<file path="config.mk">
export PLATFORM = ihp-sg13g2
export DESIGN_NAME = voice_tuning_scheduler
export DESIGN_NICKNAME = d
export VERILOG_FILES = /design/src/rtl/voice_tuning_scheduler.sv
export SDC_FILE = /design/constraint.sdc
export NUM_CORES = 1
export LEC_CHECK = 0
export ABC_AREA = 1
export BUFFER_PORTS_ARGS = -buffer_cell sg13g2_buf_2
export CORE_MARGIN = 20
export CORE_UTILIZATION = 48
export DETAILED_ROUTE_END_ITERATION = 10
export PLACE_DENSITY_LB_ADDON = 0.1
export SETUP_SLACK_MARGIN = 0.3
export SYNTH_ARGS = -nofsm -noshare
export SYNTH_HDL_FRONTEND = slang
export SYNTH_SLANG_ARGS = --single-unit
</file>
<file path="constraint.sdc">
create_clock -name i_clk -period 1.35 [get_ports i_clk]
set_input_delay 0.27 -clock i_clk [delete_from_list [all_inputs] [get_ports i_clk]]
set_output_delay 0.27 -clock i_clk [all_outputs]
set_load 0.01 [all_outputs]
</file>
<file path="src/rtl/voice_tuning_scheduler.sv">
// Voice allocator and shared tuning-ROM sequencer for NUM_VOICES oscillator voices.
// Optional voice stealing when all voices sound: define VOICE_STEAL_EN.
module voice_tuning_scheduler #(
  parameter int unsigned NUM_VOICES = 4,
  parameter int unsigned VW         = $clog2(NUM_VOICES)
) (
  input  logic                    i_clk,
  input  logic                    i_rst_n,
  input  logic                    i_ev_valid,
  output logic                    o_ev_ready,
  input  logic                    i_ev_on,
  input  logic [6:0]              i_ev_note,
  output logic [6:0]              o_lut_note,
  input  logic [31:0]             i_lut_code,
  output logic [32*NUM_VOICES-1:0] o_tuning,
  output logic [7*NUM_VOICES-1:0]  o_note,
  output logic [NUM_VOICES-1:0]    o_gate,
  output logic                    o_drop
);

  typedef enum logic [1:0] {StIdle, StLookup, StWait} state_e;

  state_e                  state_q, state_d;
  logic [31:0]             tuning_q [NUM_VOICES];
  logic [31:0]             tuning_d [NUM_VOICES];
  logic [6:0]              note_q   [NUM_VOICES];
  logic [6:0]              note_d   [NUM_VOICES];
  logic [NUM_VOICES-1:0]   gate_q, gate_d;
  logic [VW-1:0]           target_q, target_d;
  logic [6:0]              lut_note_q, lut_note_d;
  logic                    drop_q, drop_d;

`ifdef VOICE_STEAL_EN
  logic [VW-1:0]           steal_ptr_q, steal_ptr_d;
`endif

  logic                    accept;
  logic                    hit_found, free_found, start;
  logic [VW-1:0]           hit_idx, free_idx, start_idx;

  assign accept = i_ev_valid && (state_q == StIdle);

  // Descending scan so the lowest matching index wins.
  always_comb begin
    hit_found  = 1'b0;
    free_found = 1'b0;
    hit_idx    = '0;
    free_idx   = '0;
    for (int i = int'(NUM_VOICES) - 1; i >= 0; i--) begin
      if (gate_q[i] && (note_q[i] == i_ev_note)) begin
        hit_found = 1'b1;
        hit_idx   = VW'(i);
      end
      if (!gate_q[i]) begin
        free_found = 1'b1;
        free_idx   = VW'(i);
      end
    end
  end

  always_comb begin
    state_d    = state_q;
    tuning_d   = tuning_q;
    note_d     = note_q;
    gate_d     = gate_q;
    target_d   = target_q;
    lut_note_d = lut_note_q;
    drop_d     = 1'b0;
    start      = 1'b0;
    start_idx  = '0;
`ifdef VOICE_STEAL_EN
    steal_ptr_d = steal_ptr_q;
`endif

    unique case (state_q)
      StIdle: begin
        if (accept) begin
          if (!i_ev_on) begin
            for (int i = 0; i < int'(NUM_VOICES); i++) begin
              if (gate_q[i] && (note_q[i] == i_ev_note)) gate_d[i] = 1'b0;
            end
          end else if (hit_found) begin
            start     = 1'b1;
            start_idx = hit_idx;
          end else if (free_found) begin
            start     = 1'b1;
            start_idx = free_idx;
          end else begin
`ifdef VOICE_STEAL_EN
            start       = 1'b1;
            start_idx   = steal_ptr_q;
            steal_ptr_d = (steal_ptr_q == VW'(NUM_VOICES - 1)) ? '0 : steal_ptr_q + 1'b1;
`else
            drop_d = 1'b1;
`endif
          end
        end
        if (start) begin
          target_d           = start_idx;
          note_d[start_idx]  = i_ev_note;
          lut_note_d         = i_ev_note;
          state_d            = StLookup;
        end
      end
      StLookup: state_d = StWait;
      StWait: begin
        tuning_d[target_q] = i_lut_code;
        gate_d[target_q]   = 1'b1;
        state_d            = StIdle;
      end
      default: state_d = StIdle;
    endcase
  end

  always_ff @(posedge i_clk or negedge i_rst_n) begin
    if (!i_rst_n) begin
      state_q    <= StIdle;
      gate_q     <= '0;
      target_q   <= '0;
      lut_note_q <= '0;
      drop_q     <= 1'b0;
      for (int i = 0; i < int'(NUM_VOICES); i++) begin
        tuning_q[i] <= '0;
        note_q[i]   <= '0;
      end
`ifdef VOICE_STEAL_EN
      steal_ptr_q <= '0;
`endif
    end else begin
      state_q    <= state_d;
      gate_q     <= gate_d;
      target_q   <= target_d;
      lut_note_q <= lut_note_d;
      drop_q     <= drop_d;
      for (int i = 0; i < int'(NUM_VOICES); i++) begin
        tuning_q[i] <= tuning_d[i];
        note_q[i]   <= note_d[i];
      end
`ifdef VOICE_STEAL_EN
      steal_ptr_q <= steal_ptr_d;
`endif
    end
  end

  for (genvar v = 0; v < NUM_VOICES; v++) begin : g_out
    assign o_tuning[32*v +: 32] = tuning_q[v];
    assign o_note[7*v +: 7]     = note_q[v];
  end

  assign o_gate     = gate_q;
  assign o_lut_note = lut_note_q;
  assign o_drop     = drop_q;
  assign o_ev_ready = (state_q == StIdle);

endmodule

</file>
==> flow_summary.json, run 1 <==
{
  "clock-root-buffer": "buf_8",
  "grt_max_degree": 17,
  "min_path_cells": 3,
  "port_buffers": 211,
  "violations": "max-fanout violations, negative setup slack",
  "synth_fp_nets": 802,
  "antenna_found_initial": 0,
  "grt_usage": 0.0979,
  "period_share": 1.01,
  "cts_hold_buf": 0,
  "yosys.cell_types.count": 21,
  "clock_latency_ns": 0.38,
  "postRouteAntennaNets": 0,
  "slew_violations": 0,
  "netlist_area_mm2": 0.0134,
  "num_rows": 43,
  "synth_area_leaders": "dfrbpq_1, nand2_1, o21ai_1, inv_1, buf_1",
  "yosys.area.top_type": "dfrbpq_1",
  "post-route-min-period_ns": 1.36,
  "crit_type": "flip-flop to flip-flop",
  "p_leak_nw": 697,
  "vdd_ir_drop_max_uv": 34300,
  "fin_ws_ns": -0.0105,
  "finalSetupViolCount": 2,
  "routed_wl_mm": 32.7,
  "cts-htree-levels": 5,
  "drv_fanout": 1,
  "initial_core_util": 0.494,
  "grt_setup_unrepaired": "true",
  "core_mm2": 0.0271,
  "slew_headroom": 0.906,
  "worstHoldStart": "i_lut_code[12]",
  "yosys.area.top_type_share": 0.630,
  "grt_pass1_vias": 6763,
  "startpoint_type": "flip-flop",
  "max_freq_mhz": 735,
  "required_ns": 1.60,
  "reg2reg_from": "o_note[27]",
  "wl_per_cell_um": 28.1,
  "dpl.hpwl_mm": 24.5,
  "ys_seq_area_frac": 0.630,
  "hold_violations": 0,
  "viasPerCell": 5.58,
  "drc": 0,
  "drive_above_1_share": 0.399,
  "final_net_count": 1197,
  "ys.flop_type": "dfrbpq_1",
  "drv_cap": 0,
  "place_congestion": 0.571,
  "skew_ns": 0.0164,
  "r2r_cells": 14,
  "cts_made_buffers": 49,
  "tapCellCount": 0,
  "syn_inst": 759,
  "drt_iter0_drc": 322,
  "r2r-end": "o_note[5]",
  "cts_buffer_depth": 3,
  "vias": 6497,
  "clk_pin_slew_ns": 0.03,
  "ys_ff_latch": 172,
  "clock-sinks": 172,
  "post-synth-top-count-cell": "nand2_1",
  "die_w_um": 207,
  "die_y_um": 207,
  "cts_tree": "done",
  "outcome": "complete, but fails checks",
  "hold_slack_ns": 0.126,
  "die-area_mm2": 0.0428,
  "ys_warn_count": 1,
  "finalPower_mw": 21.8,
  "hold_path_class": "input port to flip-flop",
  "grt_pass1_wl_mm": 47.8,
  "firstDrtPassIters": 4,
  "r2r_slack_ns": -0.01,
  "areaGrowthSynthToFinish_pct": 37.5,
  "fin_setup_tns_ns": -0.0187,
  "cp_max_fo": 6,
  "min_to": "o_tuning[76]",
  "setup.worst_path.end_class": "flip-flop",
  "ios": 212,
  "ys_top_cells_by_count": "nand2_1, dfrbpq_1, o21ai_1",
  "syn_avg_cell_area_um2": 17.6,
  "power_density_mw_per_mm2": 1190,
  "tightest_slew_ns": 0.236,
  "gr-total-overflow": 0,
  "diodes": 0,
  "arrival_ns": 1.61
}
-- power breakdown --
group          switching (mW)  internal (mW)
sequential              0.950           9.90
clock                    1.65           3.54
combinational            3.04           2.73
total                    5.65           16.2
-- final cells by class --
type | instances | area, um2
repair buffers | 388 | 3670
clock buffers | 49 | 1500
fillers | 1299 | 8700
clock inverters | 12 | 65.3
inverters | 65 | 437
multi-input cells | 478 | 4210
flip-flops and latches | 172 | 8480
-- kinds of logic (layout without fill, tap and decap cells) --
kind of cell,after synthesis,in the layout,synth area share
and+or+nand+nor,310,310,0.178
buffers and inverters,109,514,0.0730
DFF,172,172,0.630
xor gates and xnor gates,10,10,0.0109
AOI/OAI and AO/OA,158,158,0.107
-- worst max-delay path: stages (launching register included) --
cell,delay (ns)
dfrbpq_2,0.19
inv_1,0.06
nand2_2,0.04
nand2_2,0.06
nor2_2,0.06
nand2_2,0.07
nor2_2,0.11
nor2_2,0.08
nand3_1,0.05
nand2_2,0.10
nor2b_2,0.11
nand2_2,0.12
buf_2,0.12
nand2_2,0.03
nand2_1,0.04
-- worst max-delay path by stage --
stage | startpoint | end | cells after the start
detailed placement | i_ev_note[3] | o_note[4] | 14
global placement | i_ev_note[3] | o_lut_note[0] | 15
floorplan | i_ev_note[5] | o_note[6] | 16
finish | o_note[27] | o_note[5] | 14
global route | o_note[27] | o_note[5] | 14
CTS | o_note[17] | o_gate[2] | 14
-- metal layers --
metal	GRT usage	wire, um	up-vias
Metal1	-	-	3355
Metal2	0.227	16800	3048
Metal3	0.170	15400	94
Metal4	0.000735	480	0
Metal5	0	0	-
-- through the flow --
step           std cells  utilization  instance area, um2  setup slack [ns]
3_5_place_dp        1046        0.580               15700            -0.203
5_1_grt             1164        0.679               18400            -0.110
3_3_place_gp        1046        0.580               15700            -0.146
6_report            1164        0.679               18400           -0.0105
2_1_floorplan        759            -               13400            0.0747
4_1_cts             1133        0.657               17800            0.0733
-- placed cells by master, fill, tap and decap left out --
cell / n
a21oi_2: 7
inv_4: 2
buf_4: 10
dfrbpq_1: 143
nand2_2: 48
nor3_2: 2
xor2_1: 6
nor2_2: 31
nand3b_1: 1
nand2_1: 201
buf_16: 17
nor2_1: 8
a21oi_1: 3
o21ai_1: 148
buf_1: 102
dfrbpq_2: 29
nor3_1: 1
nor2b_2: 1
inv_1: 65
buf_8: 50
inv_8: 5
nand2b_1: 5
nand3_1: 12
xnor2_1: 4
buf_2: 258
inv_2: 5
-- state kept, by name, indices dropped and copies added (netlist names) --
signal	flops
state_q	2
o_drop	1
o_tuning	128
o_lut_note	7
o_note	28
o_gate	4
target_q	2
-- what timing repair did --
item | CTS | global route
resized for setup | 81 | 93
setup endpoints to repair | 118 | 111
setup buffers | 26 | 31
pin swaps | 23 | 30
Power figures use the tool's default switching activity.
==> inputs of run 2 (changes only) <==
--- a/config.mk
+++ b/config.mk
@@ -10,7 +10,7 @@
 export CORE_MARGIN = 20
 export CORE_UTILIZATION = 48
 export DETAILED_ROUTE_END_ITERATION = 10
-export PLACE_DENSITY_LB_ADDON = 0.1
+export PLACE_DENSITY = 0.84
 export SETUP_SLACK_MARGIN = 0.3
 export SYNTH_ARGS = -nofsm -noshare
 export SYNTH_HDL_FRONTEND = slang
==> run 2 against run 1 <==
Effect of this change:
- largest power group unchanged
- setup slack got worse by 0.018 ns
- maximum frequency is 1.3% lower
- sequential power hardly changed
- sequential share of layout area fell by 0.18 points
- the run still ends with max-fanout violations, negative setup slack unresolved
- critical path type unchanged
==> flow_summary.json, run 2 (synthesis results as in run 1) <==
{
  "slew_headroom": 0.899,
  "post-place-ws_ns": -0.188,
  "initial_core_util": 0.494,
  "hold_violations": 0,
  "die_y_um": 207,
  "critical_path_buf_inv_count": 2,
  "arrival_ns": 1.60,
  "final_common_cell": "buf_2",
  "startpoint_type": "flip-flop",
  "drv_cap": 0,
  "final_area_mm2": 0.0185,
  "required_ns": 1.58,
  "place_area_mm2": 0.0158,
  "grt_pass1_wl_mm": 52.2,
  "drv_fanout": 1,
  "dp_cells": 1046,
  "metal2_length_mm": 18.1,
  "place_congestion": 0.545,
  "crit_cells": 11,
  "power_density_mw_per_mm2": 1200,
  "cts_buffer_depth": 3,
  "grt_max_degree": 17,
  "finalSetupViolCount": 2,
  "path_cells": "xor2_1 -> nor2_2 -> nand2_2 -> nor2_2 -> nor2_2 -> buf_2 -> nand2_2 -> nor2_2 -> nand2_2 -> buf_8 -> o21ai_1",
  "wl_metal4_mm": 1.86,
  "grt_pass1_vias": 6763,
  "die_w_um": 207,
  "gr-total-overflow": 0,
  "cpMostUsedCell": "nor2_2",
  "clock-root-buffer": "buf_8",
  "r2r_cells": 11,
  "cp_top_family": "simple AND/OR/NAND/NOR gates",
  "cp_slowest_cell": "dfrbpq_2",
  "clock_latency_ns": 0.37,
  "final_cell_mix": "buf_2, nand2_1, o21ai_1",
  "cp_max_fo": 8,
  "violations": "max-fanout violations, negative setup slack",
  "tapCellCount": 0,
  "fin_ws_ns": -0.0281,
  "crit_type": "flip-flop to flip-flop",
  "cts_made_buffers": 49,
  "firstDrtPassIters": 4,
  "tightest_slew_ns": 0.252,
  "viasPerCell": 6.07,
  "vias": 7024,
  "p_leak_nw": 735,
  "hold_path_class": "input port to flip-flop",
  "outcome": "complete, but fails checks",
  "wl_per_cell_um": 31.2,
  "num_rows": 43,
  "vdd_ir_drop_max_uv": 17700,
  "diodes": 0,
  "cts_hold_buf": 0,
  "grt_usage": 0.108,
  "clock-sinks": 172,
  "hold_slack_ns": 0.141,
  "port_buffers": 211,
  "ios": 212,
  "finalNonFillerCells": 1157,
  "postRouteAntennaNets": 0,
  "grt_setup_unrepaired": "true",
  "period_share": 1.02,
  "cts-htree-levels": 5,
  "post-route-min-period_ns": 1.38,
  "die-area_mm2": 0.0428,
  "clk_pin_slew_ns": 0.03,
  "cts_tree": "done",
  "drc": 0,
  "max_freq_mhz": 726,
  "antenna_found_initial": 0,
  "skew_ns": 0.00729,
  "core_mm2": 0.0271,
  "setup.worst_path.end_class": "flip-flop",
  "drt_iter0_drc": 564,
  "slew_violations": 0,
  "drive_above_1_share": 0.406,
  "cpPeakStageDelay_ns": 0.21,
  "dpl.hpwl_mm": 24.5,
  "areaGrowthSynthToFinish_pct": 38.1,
  "routed_wl_mm": 36.1,
  "largest_register_ffs": 128,
  "wl_metal3_mm": 16.1,
  "final_net_count": 1190,
  "min_path_cells": 3
}
## run 2: changes by cell type in the layout (fill, tap and decap cells not counted), moves of 4 or more
cell | before | now
buf_8 | 50 | 55
buf_4 | 10 | 20
dfrbpq_1 | 143 | 138
buf_2 | 258 | 251
dfrbpq_2 | 29 | 34
nand2_1 | 201 | 211
inv_2 | 5 | 9
nand2_2 | 48 | 38
buf_1 | 102 | 86
## run 2: worst paths after layout
kind | start | end | slack, ns
max | o_note[4] | o_note[25] | -0.03
min | i_lut_code[24] | o_tuning[56] | 0.14
max in group asynchronous | i_rst_n | o_tuning[122] | 0.71
min reg2reg | state_q[1] | state_q[1] | 0.27
min in group asynchronous | i_rst_n | o_note[10] | 0.17
max reg2reg | o_note[4] | o_note[25] | -0.03
## run 2: repair_timing
item / 4_1_cts / 5_1_grt
setup buffers: 32 / 18
endpoints found under the setup margin: 162 / 165
pin swaps: 26 / 38
gates resized for setup: 83 / 85
## run 2: power breakdown
group	internal, mW	total, mW	switching (mW)
Combinational	2.78	6.05	3.27
Sequential	9.91	10.9	1.01
Clock	3.54	5.25	1.71
Total	16.2	22.2	6.00
## run 2: metal layers
| layer | GRT usage | part of all wire |
|---|---|---|
| Metal2 | 0.274 | 0.50 |
| Metal5 | 0 | 0.00083 |
| Metal3 | 0.169 | 0.45 |
| Metal4 | 0.00262 | 0.052 |
## run 2: cell type report
cell class / count / area [um2]
Sequential cell: 172 / 8490
Multi-Input combinational cell: 478 / 4170
Inverter: 65 / 439
Fill cell: 1110 / 8610
Timing Repair Buffer: 381 / 3800
Clock buffer: 49 / 1500
Clock inverter: 12 / 65.3
## run 2: worst min-delay path: stages
cell	delay (ns)
buf_2	0.06
inv_1	0.07
o21ai_1	0.07
## run 2: stage by stage
stage | TNS (ns) | total power, mW | utilization
detailed placement | -4.67 | 15.8 | 0.584
finish | -0.0285 | 22.2 | 0.682
global placement | -3.68 | 15.6 | 0.584
global route | -1.57 | 23.1 | 0.682
CTS | 0 | 21.7 | 0.663
floorplan | 0 | 13.0 | -
==> inputs of run 3 (changes only) <==
--- a/config.mk
+++ b/config.mk
@@ -7,8 +7,10 @@
 export LEC_CHECK = 0
 export ABC_AREA = 1
 export BUFFER_PORTS_ARGS = -buffer_cell sg13g2_buf_2
+export CELL_PAD_IN_SITES_DETAIL_PLACEMENT = 1
+export CELL_PAD_IN_SITES_GLOBAL_PLACEMENT = 1
 export CORE_MARGIN = 20
-export CORE_UTILIZATION = 48
+export CORE_UTILIZATION = 38
 export DETAILED_ROUTE_END_ITERATION = 10
 export PLACE_DENSITY = 0.84
 export SETUP_SLACK_MARGIN = 0.3
==> run 3 against run 2 <==
Effect of this change:
- clock power is 3% higher
- critical path depth is 3 higher
- largest cell class unchanged
- global-route usage is 0.89 points lower
- the flow still finishes with violations (max-fanout violations, negative setup slack)
- sequential share of layout area is 2.4 points lower
- non-clock buffer count is 24 higher
- flip-flop and latch count stayed put
- die area is 21% higher
- via count is 0.93% higher
- maximum frequency is 3.1% lower
- critical path type unchanged
==> flow_summary.json, run 3 (synthesis results as in run 1) <==
{
  "outcome": "complete, but fails checks",
  "violations": "max-fanout violations, negative setup slack",
  "clock-sinks": 172,
  "die_y_um": 228,
  "cts_made_buffers": 49,
  "routed_wl_mm": 44.5,
  "wl_metal4_mm": 1.76,
  "period_share": 1.05,
  "drive_above_1_share": 0.418,
  "skew_ns": 0.0141,
  "grt_pass1_vias": 7011,
  "vdd_ir_drop_max_uv": 13100,
  "die-area_mm2": 0.0518,
  "max_freq_mhz": 703,
  "grt_util_metal2": 0.250,
  "cp_max_fo": 8,
  "r2r_cells": 14,
  "cts_tree": "done",
  "grt_pass1_wl_mm": 57.4,
  "fin_ws_ns": -0.0730,
  "ios": 212,
  "finalSetupViolCount": 14,
  "cts_buffer_depth": 3,
  "grt_usage": 0.0994,
  "tapCellCount": 0,
  "port_buffers": 211,
  "min_path_cells": 3,
  "largest_register_ffs": 128,
  "final_common_cell": "buf_2",
  "areaGrowthSynthToFinish_pct": 45.5,
  "hold_violations": 0,
  "p_leak_nw": 970,
  "die_w_um": 228,
  "clock_latency_ns": 0.38,
  "gr-total-overflow": 0,
  "final_cell_mix": "buf_2, nand2_1, o21ai_1",
  "metal3_usage": 0.156,
  "diodes": 0,
  "hold_path_class": "input port to flip-flop",
  "arrival_ns": 1.64,
  "postRouteAntennaNets": 0,
  "drc": 0,
  "crit_type": "flip-flop to flip-flop",
  "grt_max_degree": 17,
  "drv_fanout": 1,
  "place_congestion": 0.562,
  "startpoint_type": "flip-flop",
  "vias": 7089,
  "drt_iter0_drc": 507,
  "viasPerCell": 6.00,
  "grt_setup_unrepaired": "true",
  "required_ns": 1.57,
  "slew_violations": 0,
  "num_rows": 48,
  "grt_use_metal4": 0.00222,
  "final_area_mm2": 0.0194,
  "dpl.hpwl_mm": 27.6,
  "setup.worst_path.end_class": "flip-flop",
  "core_mm2": 0.0340,
  "cts-htree-levels": 5,
  "slew_headroom": 0.887,
  "clk_pin_slew_ns": 0.03,
  "metal2_length_mm": 23.9,
  "drv_cap": 0,
  "post-route-min-period_ns": 1.42,
  "clock-root-buffer": "buf_8",
  "place_area_mm2": 0.0159,
  "power_density_mw_per_mm2": 1200,
  "grt.busiest_layer": "Metal2",
  "wl_per_cell_um": 37.6,
  "tightest_slew_ns": 0.283,
  "wl_metal3_mm": 18.7,
  "fin_util": 0.573,
  "firstDrtPassIters": 4,
  "final_net_count": 1214,
  "initial_core_util": 0.393,
  "antenna_found_initial": 0
}
## run 3: changes by cell type in the layout (fill, tap and decap cells not counted), moves of 3 or more
cell,previous run,this run
buf_8,55,70
nand2_2,38,44
buf_2,251,241
buf_16,18,33
dfrbpq_1,138,141
buf_4,20,17
dfrbpq_2,34,31
nand2_1,211,205
buf_1,86,93
## run 3: layout make-up
| cell class | instances | area (um2) |
|---|---|---|
| Fill cell | 2153 | 14500 |
| Sequential cell | 172 | 8480 |
| Timing Repair Buffer | 405 | 4750 |
| Multi-Input combinational cell | 478 | 4210 |
| Clock buffer | 49 | 1500 |
| Inverter | 65 | 439 |
| Clock inverter | 12 | 65.3 |
## run 3: what timing repair did
| item | CTS | global route |
|---|---|---|
| hold buffers | 0 | 0 |
| gates resized for setup | 94 | 151 |
| endpoints found under the setup margin | 151 | 159 |
| pin swaps | 32 | 45 |
| setup buffers | 34 | 28 |
## run 3: worst paths after layout
check	start	end	slack, ns
worst max-delay path	o_note[17]	o_note[25]	-0.07
worst min-delay path	i_lut_code[3]	o_tuning[3]	0.14
worst max register to register	o_note[17]	o_note[25]	-0.07
worst min register to register	state_q[1]	state_q[1]	0.27
max in group asynchronous	i_rst_n	o_tuning[44]	0.63
min in group asynchronous	i_rst_n	o_tuning[127]	0.36
## run 3: metal layers
metal   part of all wire  vias to the layer above
Metal5           0.00088                        -
Metal4             0.040                        4
Metal3              0.42                      227
Metal2              0.54                     3474
Metal1                 -                     3384
## run 3: critical path, stage by stage (launching register included)
cell      delay [ns]
dfrbpq_2        0.20
inv_1           0.04
nand2_1         0.05
nand3_1         0.11
nor2_2          0.07
nand2_2         0.08
inv_2           0.04
nor2_2          0.05
nand2_2         0.04
nand2_2         0.06
nor2_2          0.10
buf_2           0.10
nand2_2         0.09
buf_8           0.11
o21ai_1         0.13
## run 3: power by group
part,internal (mW),switching [mW]
Sequential,9.90,1.12
Clock,3.55,1.86
Combinational,3.21,3.62
Total,16.7,6.59
## run 3: stage by stage
stage                     instances  power [mW]  setup WS [ns]  hold slack, ns  TNS (ns)
after floorplan                 759        13.0         0.0747           0.243         0
after global placement         1058        15.8         -0.189           0.255     -5.10
after detailed placement       1058        16.1         -0.245           0.262     -6.37
after CTS                      1153        22.0         0.0610           0.118         0
after global routing           1181        24.2         -0.171           0.133     -3.10
final                          1181        23.3        -0.0730           0.142    -0.216
